### config.mk
export PLATFORM = ihp-sg13g2
export DESIGN_NAME = updown_counter_seg
export DESIGN_NICKNAME = d
export VERILOG_FILES = /design/src/rtl/updown_pkg.sv /design/src/rtl/tick_prescaler.sv /design/src/rtl/updown_counter_seg.sv
export SDC_FILE = /design/constraint.sdc
export NUM_CORES = 1
export LEC_CHECK = 0
export ABC_AREA = 1
export BUFFER_PORTS_ARGS = -buffer_cell sg13g2_buf_4
export CAP_MARGIN = 20
export CORE_AREA = 18 18 81 84
export DETAILED_ROUTE_END_ITERATION = 12
export DIE_AREA = 0 0 99 102
export GPL_TIMING_DRIVEN = 0
export SYNTH_ARGS = -nofsm -noshare
export SYNTH_HDL_FRONTEND = slang
export SYNTH_SLANG_ARGS = --single-unit
### constraint.sdc
create_clock -name clk -period 1.65 [get_ports clk]
set_clock_uncertainty 0.15 [all_clocks]
set_input_delay 0.0825 -clock clk [delete_from_list [all_inputs] [get_ports clk]]
set_output_delay 0.0825 -clock clk [all_outputs]
set_load 0.05 [all_outputs]
### src/rtl/updown_pkg.sv
// Shared constants for the up/down counter: segment glyphs and the hex decode table.
// All segment patterns are {g,f,e,d,c,b,a}, active-low.
package updown_pkg;

  typedef logic [6:0] seg_t;

  localparam seg_t SEG_GLYPH_U = 7'b1000001;
  localparam seg_t SEG_GLYPH_D = 7'b0100001;

  localparam seg_t SEG_HEX [16] = '{
    7'b1000000, 7'b1111001, 7'b0100100, 7'b0110000,
    7'b0011001, 7'b0010010, 7'b0000010, 7'b1111000,
    7'b0000000, 7'b0010000, 7'b0001000, 7'b0000011,
    7'b1000110, 7'b0100001, 7'b0000110, 7'b0001110
  };

endpackage

### src/rtl/tick_prescaler.sv
// Clock-enable divider: pulses tick on every PRESCALE-th enabled clock.
// The phase is frozen while en is low and restarts from zero on clr.
module tick_prescaler #(
  parameter int PRESCALE = 1
) (
  input  logic clk,
  input  logic rst,
  input  logic en,
  input  logic clr,
  output logic tick
);

  localparam int PW = (PRESCALE > 1) ? $clog2(PRESCALE) : 1;
  localparam logic [PW-1:0] LAST = PW'(PRESCALE - 1);

  logic [PW-1:0] pcnt;

  assign tick = en && (pcnt == LAST);

  always_ff @(posedge clk) begin
    if (rst || clr) begin
      pcnt <= '0;
    end else if (en) begin
      if (pcnt == LAST) begin
        pcnt <= '0;
      end else begin
        pcnt <= pcnt + 1'b1;
      end
    end
  end

endmodule

### src/rtl/updown_counter_seg.sv
// Up/down counter with prescaled stepping, clamped load, wrap/saturate boundaries,
// terminal-count pulse and active-low 7-segment outputs for direction and value.
module updown_counter_seg
  import updown_pkg::*;
#(
  parameter int WIDTH    = 4,
  parameter int MODULUS  = 16,
  parameter int PRESCALE = 1,
  parameter int SATURATE = 0
) (
  input  logic             clk,
  input  logic             rst,
  input  logic             en,
  input  logic             up,
  input  logic             load,
  input  logic [WIDTH-1:0] load_val,
  output logic [WIDTH-1:0] count,
  output logic             tc,
  output logic             dir_q,
  output logic [6:0]       seg_dir,
  output logic [6:0]       seg_val,
  output logic             dp
);

  localparam logic [WIDTH-1:0] MAX = WIDTH'(MODULUS - 1);

  logic             tick;
  logic [WIDTH-1:0] count_nxt;
  logic             tc_nxt;

  // Low nibble, zero-extended when the counter is narrower than a hex digit.
  function automatic seg_t seg_decode(input logic [WIDTH-1:0] v);
    logic [3:0] nib;
    nib = 4'(v);
    return SEG_HEX[nib];
  endfunction

  tick_prescaler #(
    .PRESCALE(PRESCALE)
  ) u_prescaler (
    .clk (clk),
    .rst (rst),
    .en  (en),
    .clr (load),
    .tick(tick)
  );

  // Load beats a step; the boundary cases raise tc whether they wrap or hold.
  always_comb begin
    count_nxt = count;
    tc_nxt    = 1'b0;
    if (load) begin
      count_nxt = (load_val > MAX) ? MAX : load_val;
    end else if (tick) begin
      if (up) begin
        if (count == MAX) begin
          tc_nxt    = 1'b1;
          count_nxt = (SATURATE != 0) ? MAX : '0;
        end else begin
          count_nxt = count + 1'b1;
        end
      end else begin
        if (count == '0) begin
          tc_nxt    = 1'b1;
          count_nxt = (SATURATE != 0) ? '0 : MAX;
        end else begin
          count_nxt = count - 1'b1;
        end
      end
    end
  end

  // Display digits are decoded from count_nxt so they land on the same edge as count.
  always_ff @(posedge clk) begin
    if (rst) begin
      count   <= '0;
      tc      <= 1'b0;
      dir_q   <= 1'b1;
      seg_val <= SEG_HEX[0];
      dp      <= 1'b1;
    end else begin
      count   <= count_nxt;
      tc      <= tc_nxt;
      dir_q   <= up;
      seg_val <= seg_decode(count_nxt);
      dp      <= (count_nxt == MAX) ? 1'b0 : 1'b1;
    end
  end

  assign seg_dir = dir_q ? SEG_GLYPH_U : SEG_GLYPH_D;

endmodule

==> flow_summary.json, run 1 <==
{
  "numCtsBuffers": 3,
  "rows": 17,
  "layout_commonest_cell": "buf_4",
  "drt_iter0_markers": 46,
  "tap_cells": 0,
  "rsz0062_at_grt": "no",
  "p_seq_share_pct": 60.4,
  "area_delta_synth_final_pct": 34.0,
  "ioPinCount": 30,
  "p_int_uw": 605,
  "ir_drop_v": 0.00211,
  "synth_ff_type": "dfrbpq_1",
  "max-cap-violations": 0,
  "clockPowerShare_pct": 11.9,
  "outcome": "completed",
  "grt_pass1_vias": 806,
  "cp.arrival_ns": 1.41,
  "postLayoutCoreUtil_pct": 52.4,
  "drv_slew": 0,
  "p_per_area_mw_per_mm2": 390,
  "worstSetupPathType": "primary input to flip-flop",
  "tritoncts": "done",
  "cts-root-buf": "buf_2",
  "clock_latency_ns": 0.17,
  "finalCritPeriodShare_pct": 90.9,
  "drv_fanout": 0,
  "wl_mm": 2.97,
  "metal3_usage_pct": 6.43,
  "synth_cells": 118,
  "cts.sinks": 14,
  "critPathLaunchType": "primary input",
  "ys_warn_count": 1,
  "cts_setup_buffers": 0,
  "place.gp.congestion": 0.473,
  "grt_pass1_wl_mm": 5.08,
  "worstPathMaxFanout": 8,
  "die_area_mm2": 0.0101,
  "synth-seq-cells": 14,
  "fp.dieH_um": 102,
  "grt_util_metal4_pct": 0,
  "setup_violations": 0,
  "p_switching_uw": 216,
  "top_usage_layer": "Metal2",
  "overflow": 0,
  "first_pass_iters": 4,
  "cp-end-kind": "flip-flop",
  "swShare_pct": 26.3,
  "syn_avg_cell_area_um2": 13.3,
  "ant_nets": 0,
  "synth_seq_area_share_pct": 43.8,
  "drive_gt1_share_pct": 26.1,
  "power.leakage_nw": 131,
  "start_util_pct": 39.1,
  "netlist_area_mm2": 0.00157,
  "route.detailed.wl_per_inst_um": 18.0,
  "diodes": 0,
  "nets": 176,
  "coreArea_mm2": 0.00401,
  "finalSetupTns_ns": 0,
  "timing.final.crit_period_ns": 1.50,
  "p_comb_share_pct": 27.7,
  "die_w_um": 99,
  "most-common-layout-cells": "23 x buf_4, 22 x nand2_1, 17 x nor2_1, 15 x tiehi, 14 x dfrbpq_1",
  "portBuffers": 23,
  "clk_pin_slew_ns": 0.06,
  "dp_hpwl_mm": 2.55,
  "cp.required_ns": 1.56,
  "drcViolationCount": 0,
  "relSlewSlack_pct": 93.4,
  "cts_buffer_depth": 2,
  "h-tree-depth": 1,
  "track_usage_pct": 4.51,
  "hold_viol": 0,
  "vias": 788,
  "grt_start_max_net_pins": 9,
  "grtUsagemetal2_pct": 12.2,
  "hp-class": "primary input to flip-flop",
  "max_freq_ghz": 0.667,
  "grt_antenna_before_repair": 0,
  "viasPerCell": 4.78,
  "tightest_slew_ns": 0.167,
  "netlist-cell-type-count": 22
}
[metrics by stage]
| step | setup WS (ns) | hold slack (ns) | instance area (um^2) | total power [mW] | instances |
|---|---|---|---|---|---|
| floorplan | 0.282 | 0.0239 | 1690 | 0.655 | 135 |
| global placement | 0.327 | 0.116 | 2020 | 0.722 | 158 |
| detailed placement | 0.182 | 0.116 | 2040 | 0.728 | 160 |
| CTS | 0.131 | 0.00495 | 2100 | 0.826 | 165 |
| global route | 0.0419 | 0.0144 | 2100 | 0.861 | 165 |
| finish | 0.151 | 0.00930 | 2100 | 0.820 | 165 |
[power by group through the flow]
stage | registers (mW) | logic, mW | clock network [mW]
after CTS | 0.496 | 0.227 | 0.103
after global placement | 0.504 | 0.217 | 0
final | 0.496 | 0.227 | 0.0975
after global routing | 0.497 | 0.248 | 0.115
after floorplan | 0.551 | 0.104 | 0
after detailed placement | 0.505 | 0.224 | 0
[cells in the mapped netlist (3+ instances only)]
cell type	instances	area, um^2
nand2_1	22	160
nor2_1	17	123
dfrbpq_1	14	686
nand3_1	11	99.8
inv_1	9	49.0
buf_1	7	50.8
nand2_2	6	65.3
nor3_1	5	45.4
a21oi_1	4	36.3
nor2_2	4	43.5
nand2b_1	3	27.2
[sequential cells by signal, summed over array words and instances, names as in the netlist]
signal,flops
seg_val,7
tc,1
dp,1
count,4
dir_q,1
[worst paths after layout]
check / from / endpoint / slack (ns) / depth (start not counted)
worst max-delay path: up / seg_val[6] / 0.15 / 16
worst min-delay path: rst / seg_val[6] / 0.009 / 3
worst max register to register: count[0] / seg_val[6] / 0.20 / 13
worst min register to register: count[3] / tc / 0.22 / 1
[critical path: stages]
cell,delay (ns)
dlygate4sd3_1,0.36
buf_4,0.09
nor2_2,0.05
nand3_1,0.10
nand2_1,0.07
nand2_2,0.06
nor2_2,0.05
nor2_1,0.04
nand2_2,0.03
nand2b_2,0.05
buf_8,0.08
buf_2,0.11
nor2_1,0.09
nor2_1,0.05
nand2_1,0.04
nand2_1,0.04
[area by class of cell]
type,instances,area [um^2]
Fill cell,244,1910
Buffer,8,74.4
Clock buffer,3,27.2
Inverter,11,63.5
Timing Repair Buffer,27,383
Sequential cell,14,686
Multi-Input combinational cell,83,729
Tie cell,19,138
[per-layer routing]
metal	wire length, um	part of all wire (%)
Metal2	1640	55
Metal3	1190	40
Metal4	141	4.7
Metal5	0	0
[logic make-up (layout without fill, tap and decap cells)]
kind of cell,Yosys count,after routing,share of synthesized area [%]
flip-flops,14,14,43.8
AO/OA/AOI/OAI,6,6,3.47
buffers and inverters,19,49,8.80
XOR/XNOR,2,2,1.85
AND/OR/NAND/NOR,75,75,41.2
other,2,19,0.926
[what timing repair did]
action	in CTS	in global routing
endpoints found under the setup margin	0	1
gates resized for setup	0	1
hold endpoints to repair	2	0
hold buffers	2	0
No activity file was read; power rests on OpenSTA's default activity.
==> run 2: changes to the inputs <==
- clock period: 1.65 -> 1.45 ns (I/O delays scaled with it)
==> run 2 against run 1 <==
  * Global-route usage is essentially flat
  * Sequential power rose by 14%
  * Final area is 9.6% higher
  * Combinational power rose by 30%
  * Critical path type is now flip-flop to flip-flop
  * Setup slack got worse by 0.071 ns
  * First-iteration DRC count is the same
  * Largest power group unchanged
==> flow_summary.json, run 2 (synthesized netlist as in run 1, its figures left out) <==
{
  "coreArea_mm2": 0.00401,
  "ant_nets": 0,
  "clock_latency_ns": 0.17,
  "cp-end-kind": "flip-flop",
  "drt_iter0_markers": 46,
  "finalCritPeriodShare_pct": 94.5,
  "cts.sinks": 14,
  "worstPathMaxFanout": 6,
  "route.detailed.wl_per_inst_um": 17.9,
  "drv_slew": 0,
  "viasPerCell": 4.64,
  "area_delta_synth_final_pct": 46.9,
  "routed-wl-metal4_um": 50,
  "setup_violations": 0,
  "tightest_slew_ns": 0.171,
  "fillCellCount": 232,
  "min_path_cells": 7,
  "top_layer_used": "Metal4",
  "p_per_area_mw_per_mm2": 422,
  "ir_drop_v": 0.00240,
  "diodes": 0,
  "relSlewSlack_pct": 93.2,
  "max-cap-violations": 0,
  "hp-class": "primary input to flip-flop",
  "worstSetupPathType": "flip-flop to flip-flop",
  "start_util_pct": 39.1,
  "nets": 192,
  "wl_metal3_mm": 1.21,
  "largest_register_ffs": 7,
  "vias": 839,
  "rsz0062_at_grt": "yes",
  "grt_pass1_vias": 796,
  "grt_pass1_wl_mm": 5.10,
  "cts-root-buf": "buf_2",
  "timing.final.crit_period_ns": 1.37,
  "ioPinCount": 30,
  "reg2reg_to": "seg_val[1]",
  "cp.arrival_ns": 1.27,
  "critPathCapture": "seg_val[1]",
  "reg2reg_depth": 12,
  "r2r-start": "count[0]",
  "grt_start_max_net_pins": 9,
  "crit_slowest_cell": "dfrbpq_2",
  "crit_top_cell": "nand3_1",
  "hold_viol": 0,
  "regMostFlops": "seg_val",
  "numCtsBuffers": 3,
  "grt_antenna_before_repair": 0,
  "reg2reg_slack_ns": 0.08,
  "wl_mm": 3.24,
  "power.leakage_nw": 121,
  "first_pass_iters": 4,
  "cts_buffer_depth": 2,
  "finalSetupTns_ns": 0,
  "postLayoutCoreUtil_pct": 57.4,
  "wl_metal2_mm": 1.97,
  "clk_pin_slew_ns": 0.08,
  "dp_hpwl_mm": 2.55,
  "drcViolationCount": 0,
  "max_freq_ghz": 0.729,
  "portBuffers": 23,
  "die_area_mm2": 0.0101,
  "rows": 17,
  "multi_input_area_um2": 767,
  "critPathLaunchType": "flip-flop",
  "cp.required_ns": 1.35,
  "track_usage_pct": 4.52,
  "place.gp.congestion": 0.473,
  "max_stage_delay_ns": 0.23,
  "outcome": "completed",
  "most-common-layout-cells": "22 x buf_1, 22 x buf_4, 18 x nand2_1, 15 x tiehi, 12 x nor2_1",
  "die_w_um": 99,
  "drv_fanout": 0,
  "overflow": 0,
  "h-tree-depth": 1,
  "worstHoldStart": "load_val[2]",
  "tritoncts": "done",
  "tap_cells": 0,
  "seq_area_um2": 691,
  "startpoint": "count[0]",
  "fp.dieH_um": 102,
  "path_cells": "buf_1, nand3_1, nand2_2, nand3_1, nand3_1, nand2_2, buf_1, nor2_2, nand2_2, inv_2, nand2_1, nand3_1",
  "reg_top3": "seg_val: 7 flops, count: 4 flops",
  "drive_gt1_share_pct": 31.5
}
## run 2: changes by cell type in the layout (fill, tap and decap cells not counted), moves of 3 or more
| cell | delta |
|---|---|
| nand2_2 | +4 |
| dfrbpq_1 | -3 |
| nand2_1 | -4 |
| nor2_1 | -5 |
| dfrbpq_2 | +3 |
| buf_1 | +14 |
| nor2_2 | +5 |
## run 2: layout make-up
cell class | count | share of cell area (%)
multi-input cells | 83 | 33.3
flip-flops and latches | 14 | 30.0
repair buffers | 43 | 23.4
tie cells | 19 | 5.99
plain buffers | 8 | 3.23
inverters | 11 | 2.84
clock buffers | 3 | 1.18
## run 2: timing repair
item | 4_1_cts | 5_1_grt
resized for setup | 1 | 18
setup buffers | 0 | 14
hold buffers | 4 | 0
endpoints found under the hold margin | 3 | 0
cloned | 0 | 0
pin swaps | 0 | 18
endpoints found under the setup margin | 5 | 8
## run 2: metal layers
| metal | track usage [%] | vias up |
|---|---|---|
| Metal1 | - | 481 |
| Metal2 | 12.4 | 348 |
| Metal4 | 0 | 0 |
| Metal5 | 0 | - |
| Metal3 | 6.32 | 10 |
## run 2: worst min-delay path by stage
stage	to	slack, ns
2_1_floorplan	tc	0.01
3_3_place_gp	dir_q	0.11
3_5_place_dp	dir_q	0.11
4_1_cts	count[2]	0.06
5_1_grt	seg_val[4]	0.12
6_report	seg_val[4]	0.10
## run 2: critical path, delay by kind of cell (launching register included)
family                 cells  cell delay (ns)
flip-flops                 1             0.23
AND/OR/NAND/NOR            9             0.64
buffers and inverters      3             0.23
## run 2: metrics by stage
step | area (um^2) | cells | hold WS [ns] | power (mW) | worst slack, ns
CTS | 2130 | 167 | 0.0575 | 0.943 | 0.0145
finish | 2300 | 181 | 0.104 | 0.972 | 0.0791
global route | 2300 | 181 | 0.118 | 1.02 | -0.0320
floorplan | 1690 | 135 | 0.0139 | 0.745 | 0.0822
global placement | 2020 | 158 | 0.106 | 0.821 | 0.127
detailed placement | 2040 | 160 | 0.106 | 0.829 | -0.0175
## run 2: report_power, final
part           total, mW  internal (mW)  switching (mW)
sequential         0.565          0.553          0.0120
combinational      0.295          0.116           0.178
clock              0.112         0.0416          0.0702
total              0.972          0.711           0.261
==> run 3: changes to the inputs <==
- CTS_CLUSTER_DIAMETER: default -> 80
- clock period: 1.45 -> 1.6 ns (I/O delays scaled with it)
==> run 3 against run 2 <==
  * Register-to-register slack gained 0.11 ns
  * Sequential cell count stayed put
  * Via count down 6.6%
  * Sequential power decreased by 9.4%
  * Final cell count fell by 8.8%
  * First-iteration DRC count increased by 22%
==> flow_summary.json, run 3 (synthesized netlist as in run 1, its figures left out) <==
{
  "start_util_pct": 39.1,
  "worstSetupPathType": "primary input to flip-flop",
  "layout_commonest_cell": "buf_4",
  "fillCellCount": 243,
  "fin_hold_ws_ns": 0.00837,
  "path_cells": "dlygate4sd3_1, buf_4, nor2_2, nand3_1, nand2_1, nand2_2, nor2_2, nor2_1, nand2_2, nand2b_2, buf_8, buf_2, nor2_2, nand2_1, a21oi_1",
  "vias": 784,
  "r2r-start": "count[2]",
  "ir_drop_v": 0.00217,
  "rows": 17,
  "worst_slack_ns": 0.102,
  "track_usage_pct": 4.51,
  "crit_slowest_cell": "dlygate4sd3_1",
  "tritoncts": "done",
  "ioPinCount": 30,
  "p_per_area_mw_per_mm2": 403,
  "cts_buffer_depth": 2,
  "setup_violations": 0,
  "placedCellCount": 160,
  "multi_input_area_um2": 733,
  "post_dp_cell_area_mm2": 0.00204,
  "drcViolationCount": 0,
  "cts.sinks": 14,
  "first_pass_iters": 4,
  "seq_area_um2": 688,
  "h-tree-depth": 1,
  "dp_hpwl_mm": 2.55,
  "power.leakage_nw": 130,
  "route.detailed.wl_per_inst_um": 18.1,
  "relSlewSlack_pct": 93.7,
  "grt_pass1_wl_mm": 5.08,
  "crit_top_cell": "nor2_2",
  "fin_area_mm2": 0.00211,
  "clock_latency_ns": 0.17,
  "finalCritPeriodShare_pct": 93.6,
  "viasPerCell": 4.75,
  "max_stage_delay_ns": 0.36,
  "hp-class": "primary input to flip-flop",
  "grt_antenna_before_repair": 0,
  "die_w_um": 99,
  "cp-end-kind": "flip-flop",
  "fp.dieH_um": 102,
  "die_area_mm2": 0.0101,
  "cp.required_ns": 1.50,
  "largest_register_ffs": 7,
  "tightest_slew_ns": 0.157,
  "critPathLaunchType": "primary input",
  "finalSetupTns_ns": 0,
  "layout.cells.non_filler": 165,
  "regMostFlops": "seg_val",
  "place.gp.congestion": 0.473,
  "drt_iter0_markers": 56,
  "startpoint": "up",
  "tap_cells": 0,
  "timing.final.crit_period_ns": 1.50,
  "min_path_cells": 3,
  "drv_slew": 0,
  "reg_top3": "seg_val: 7 flops, count: 4 flops",
  "overflow": 0,
  "drive_gt1_share_pct": 27.3,
  "most-common-layout-cells": "23 x buf_4, 22 x nand2_1, 16 x nor2_1, 15 x tiehi, 13 x dfrbpq_1",
  "worstPathMaxFanout": 8,
  "grt_pass1_vias": 806,
  "postLayoutCoreUtil_pct": 52.5,
  "cts-root-buf": "buf_2",
  "worstHoldStart": "rst",
  "clk_pin_slew_ns": 0.08,
  "area_delta_synth_final_pct": 34.4,
  "reg2reg_depth": 13,
  "max-cap-violations": 0,
  "portBuffers": 23,
  "dp_worst_setup_slack_ns": 0.132,
  "numCtsBuffers": 3,
  "power_uw": 849,
  "max_freq_ghz": 0.668,
  "drv_fanout": 0,
  "ant_nets": 0,
  "coreArea_mm2": 0.00401,
  "cp.arrival_ns": 1.40,
  "hold_viol": 0,
  "wl_mm": 2.99,
  "nets": 176,
  "outcome": "completed",
  "grt_start_max_net_pins": 9,
  "diodes": 0
}
==> run 3: changes by cell type in the layout (fill, tap and decap cells not counted), sizes merged <==
cell	change
buf	-14
dlygate4sd3	-1
dlygate4sd2	-1
==> run 3: layer usage <==
metal / up-vias / GRT usage [%] / share of wire, % / routed length, um
Metal1: 450 / - / - / -
Metal4: 0 / 0 / 3.7 / 110
Metal2: 313 / 12.2 / 57 / 1690
Metal5: - / 0 / 0 / 0
Metal3: 21 / 6.43 / 40 / 1190
==> run 3: repair_timing <==
item                                   in CTS  in global routing
setup endpoints to repair                   0                  5
hold buffers                                2                  0
resized for setup                           0                  3
endpoints found under the hold margin       2                  0
setup buffers                               0                  0
==> run 3: power breakdown <==
group          switching [mW]  internal (mW)
clock                  0.0642         0.0377
combinational           0.149         0.0866
sequential             0.0115          0.500
total                   0.225          0.624
==> run 3: area by class of cell <==
cell class                      count  area share, %
Multi-Input combinational cell     83           34.8
Sequential cell                    14           32.6
Timing Repair Buffer               27           18.2
Tie cell                           19           6.55
Buffer                              8           3.53
Inverter                           11           3.01
Clock buffer                        3           1.29
==> run 3: final timing paths <==
| kind | endpoint | slack [ns] |
|---|---|---|
| worst max-delay path | seg_val[0] | 0.10 |
| worst min-delay path | seg_val[6] | 0.008 |
| worst max register to register | seg_val[0] | 0.19 |
| worst min register to register | tc | 0.23 |
==> run 3: critical path, delay by kind of cell <==
kind,cells,cell delay [ns]
AO/OA/AOI/OAI,1,0.08
AND/OR/NAND/NOR,10,0.59
buffers and inverters,4,0.64
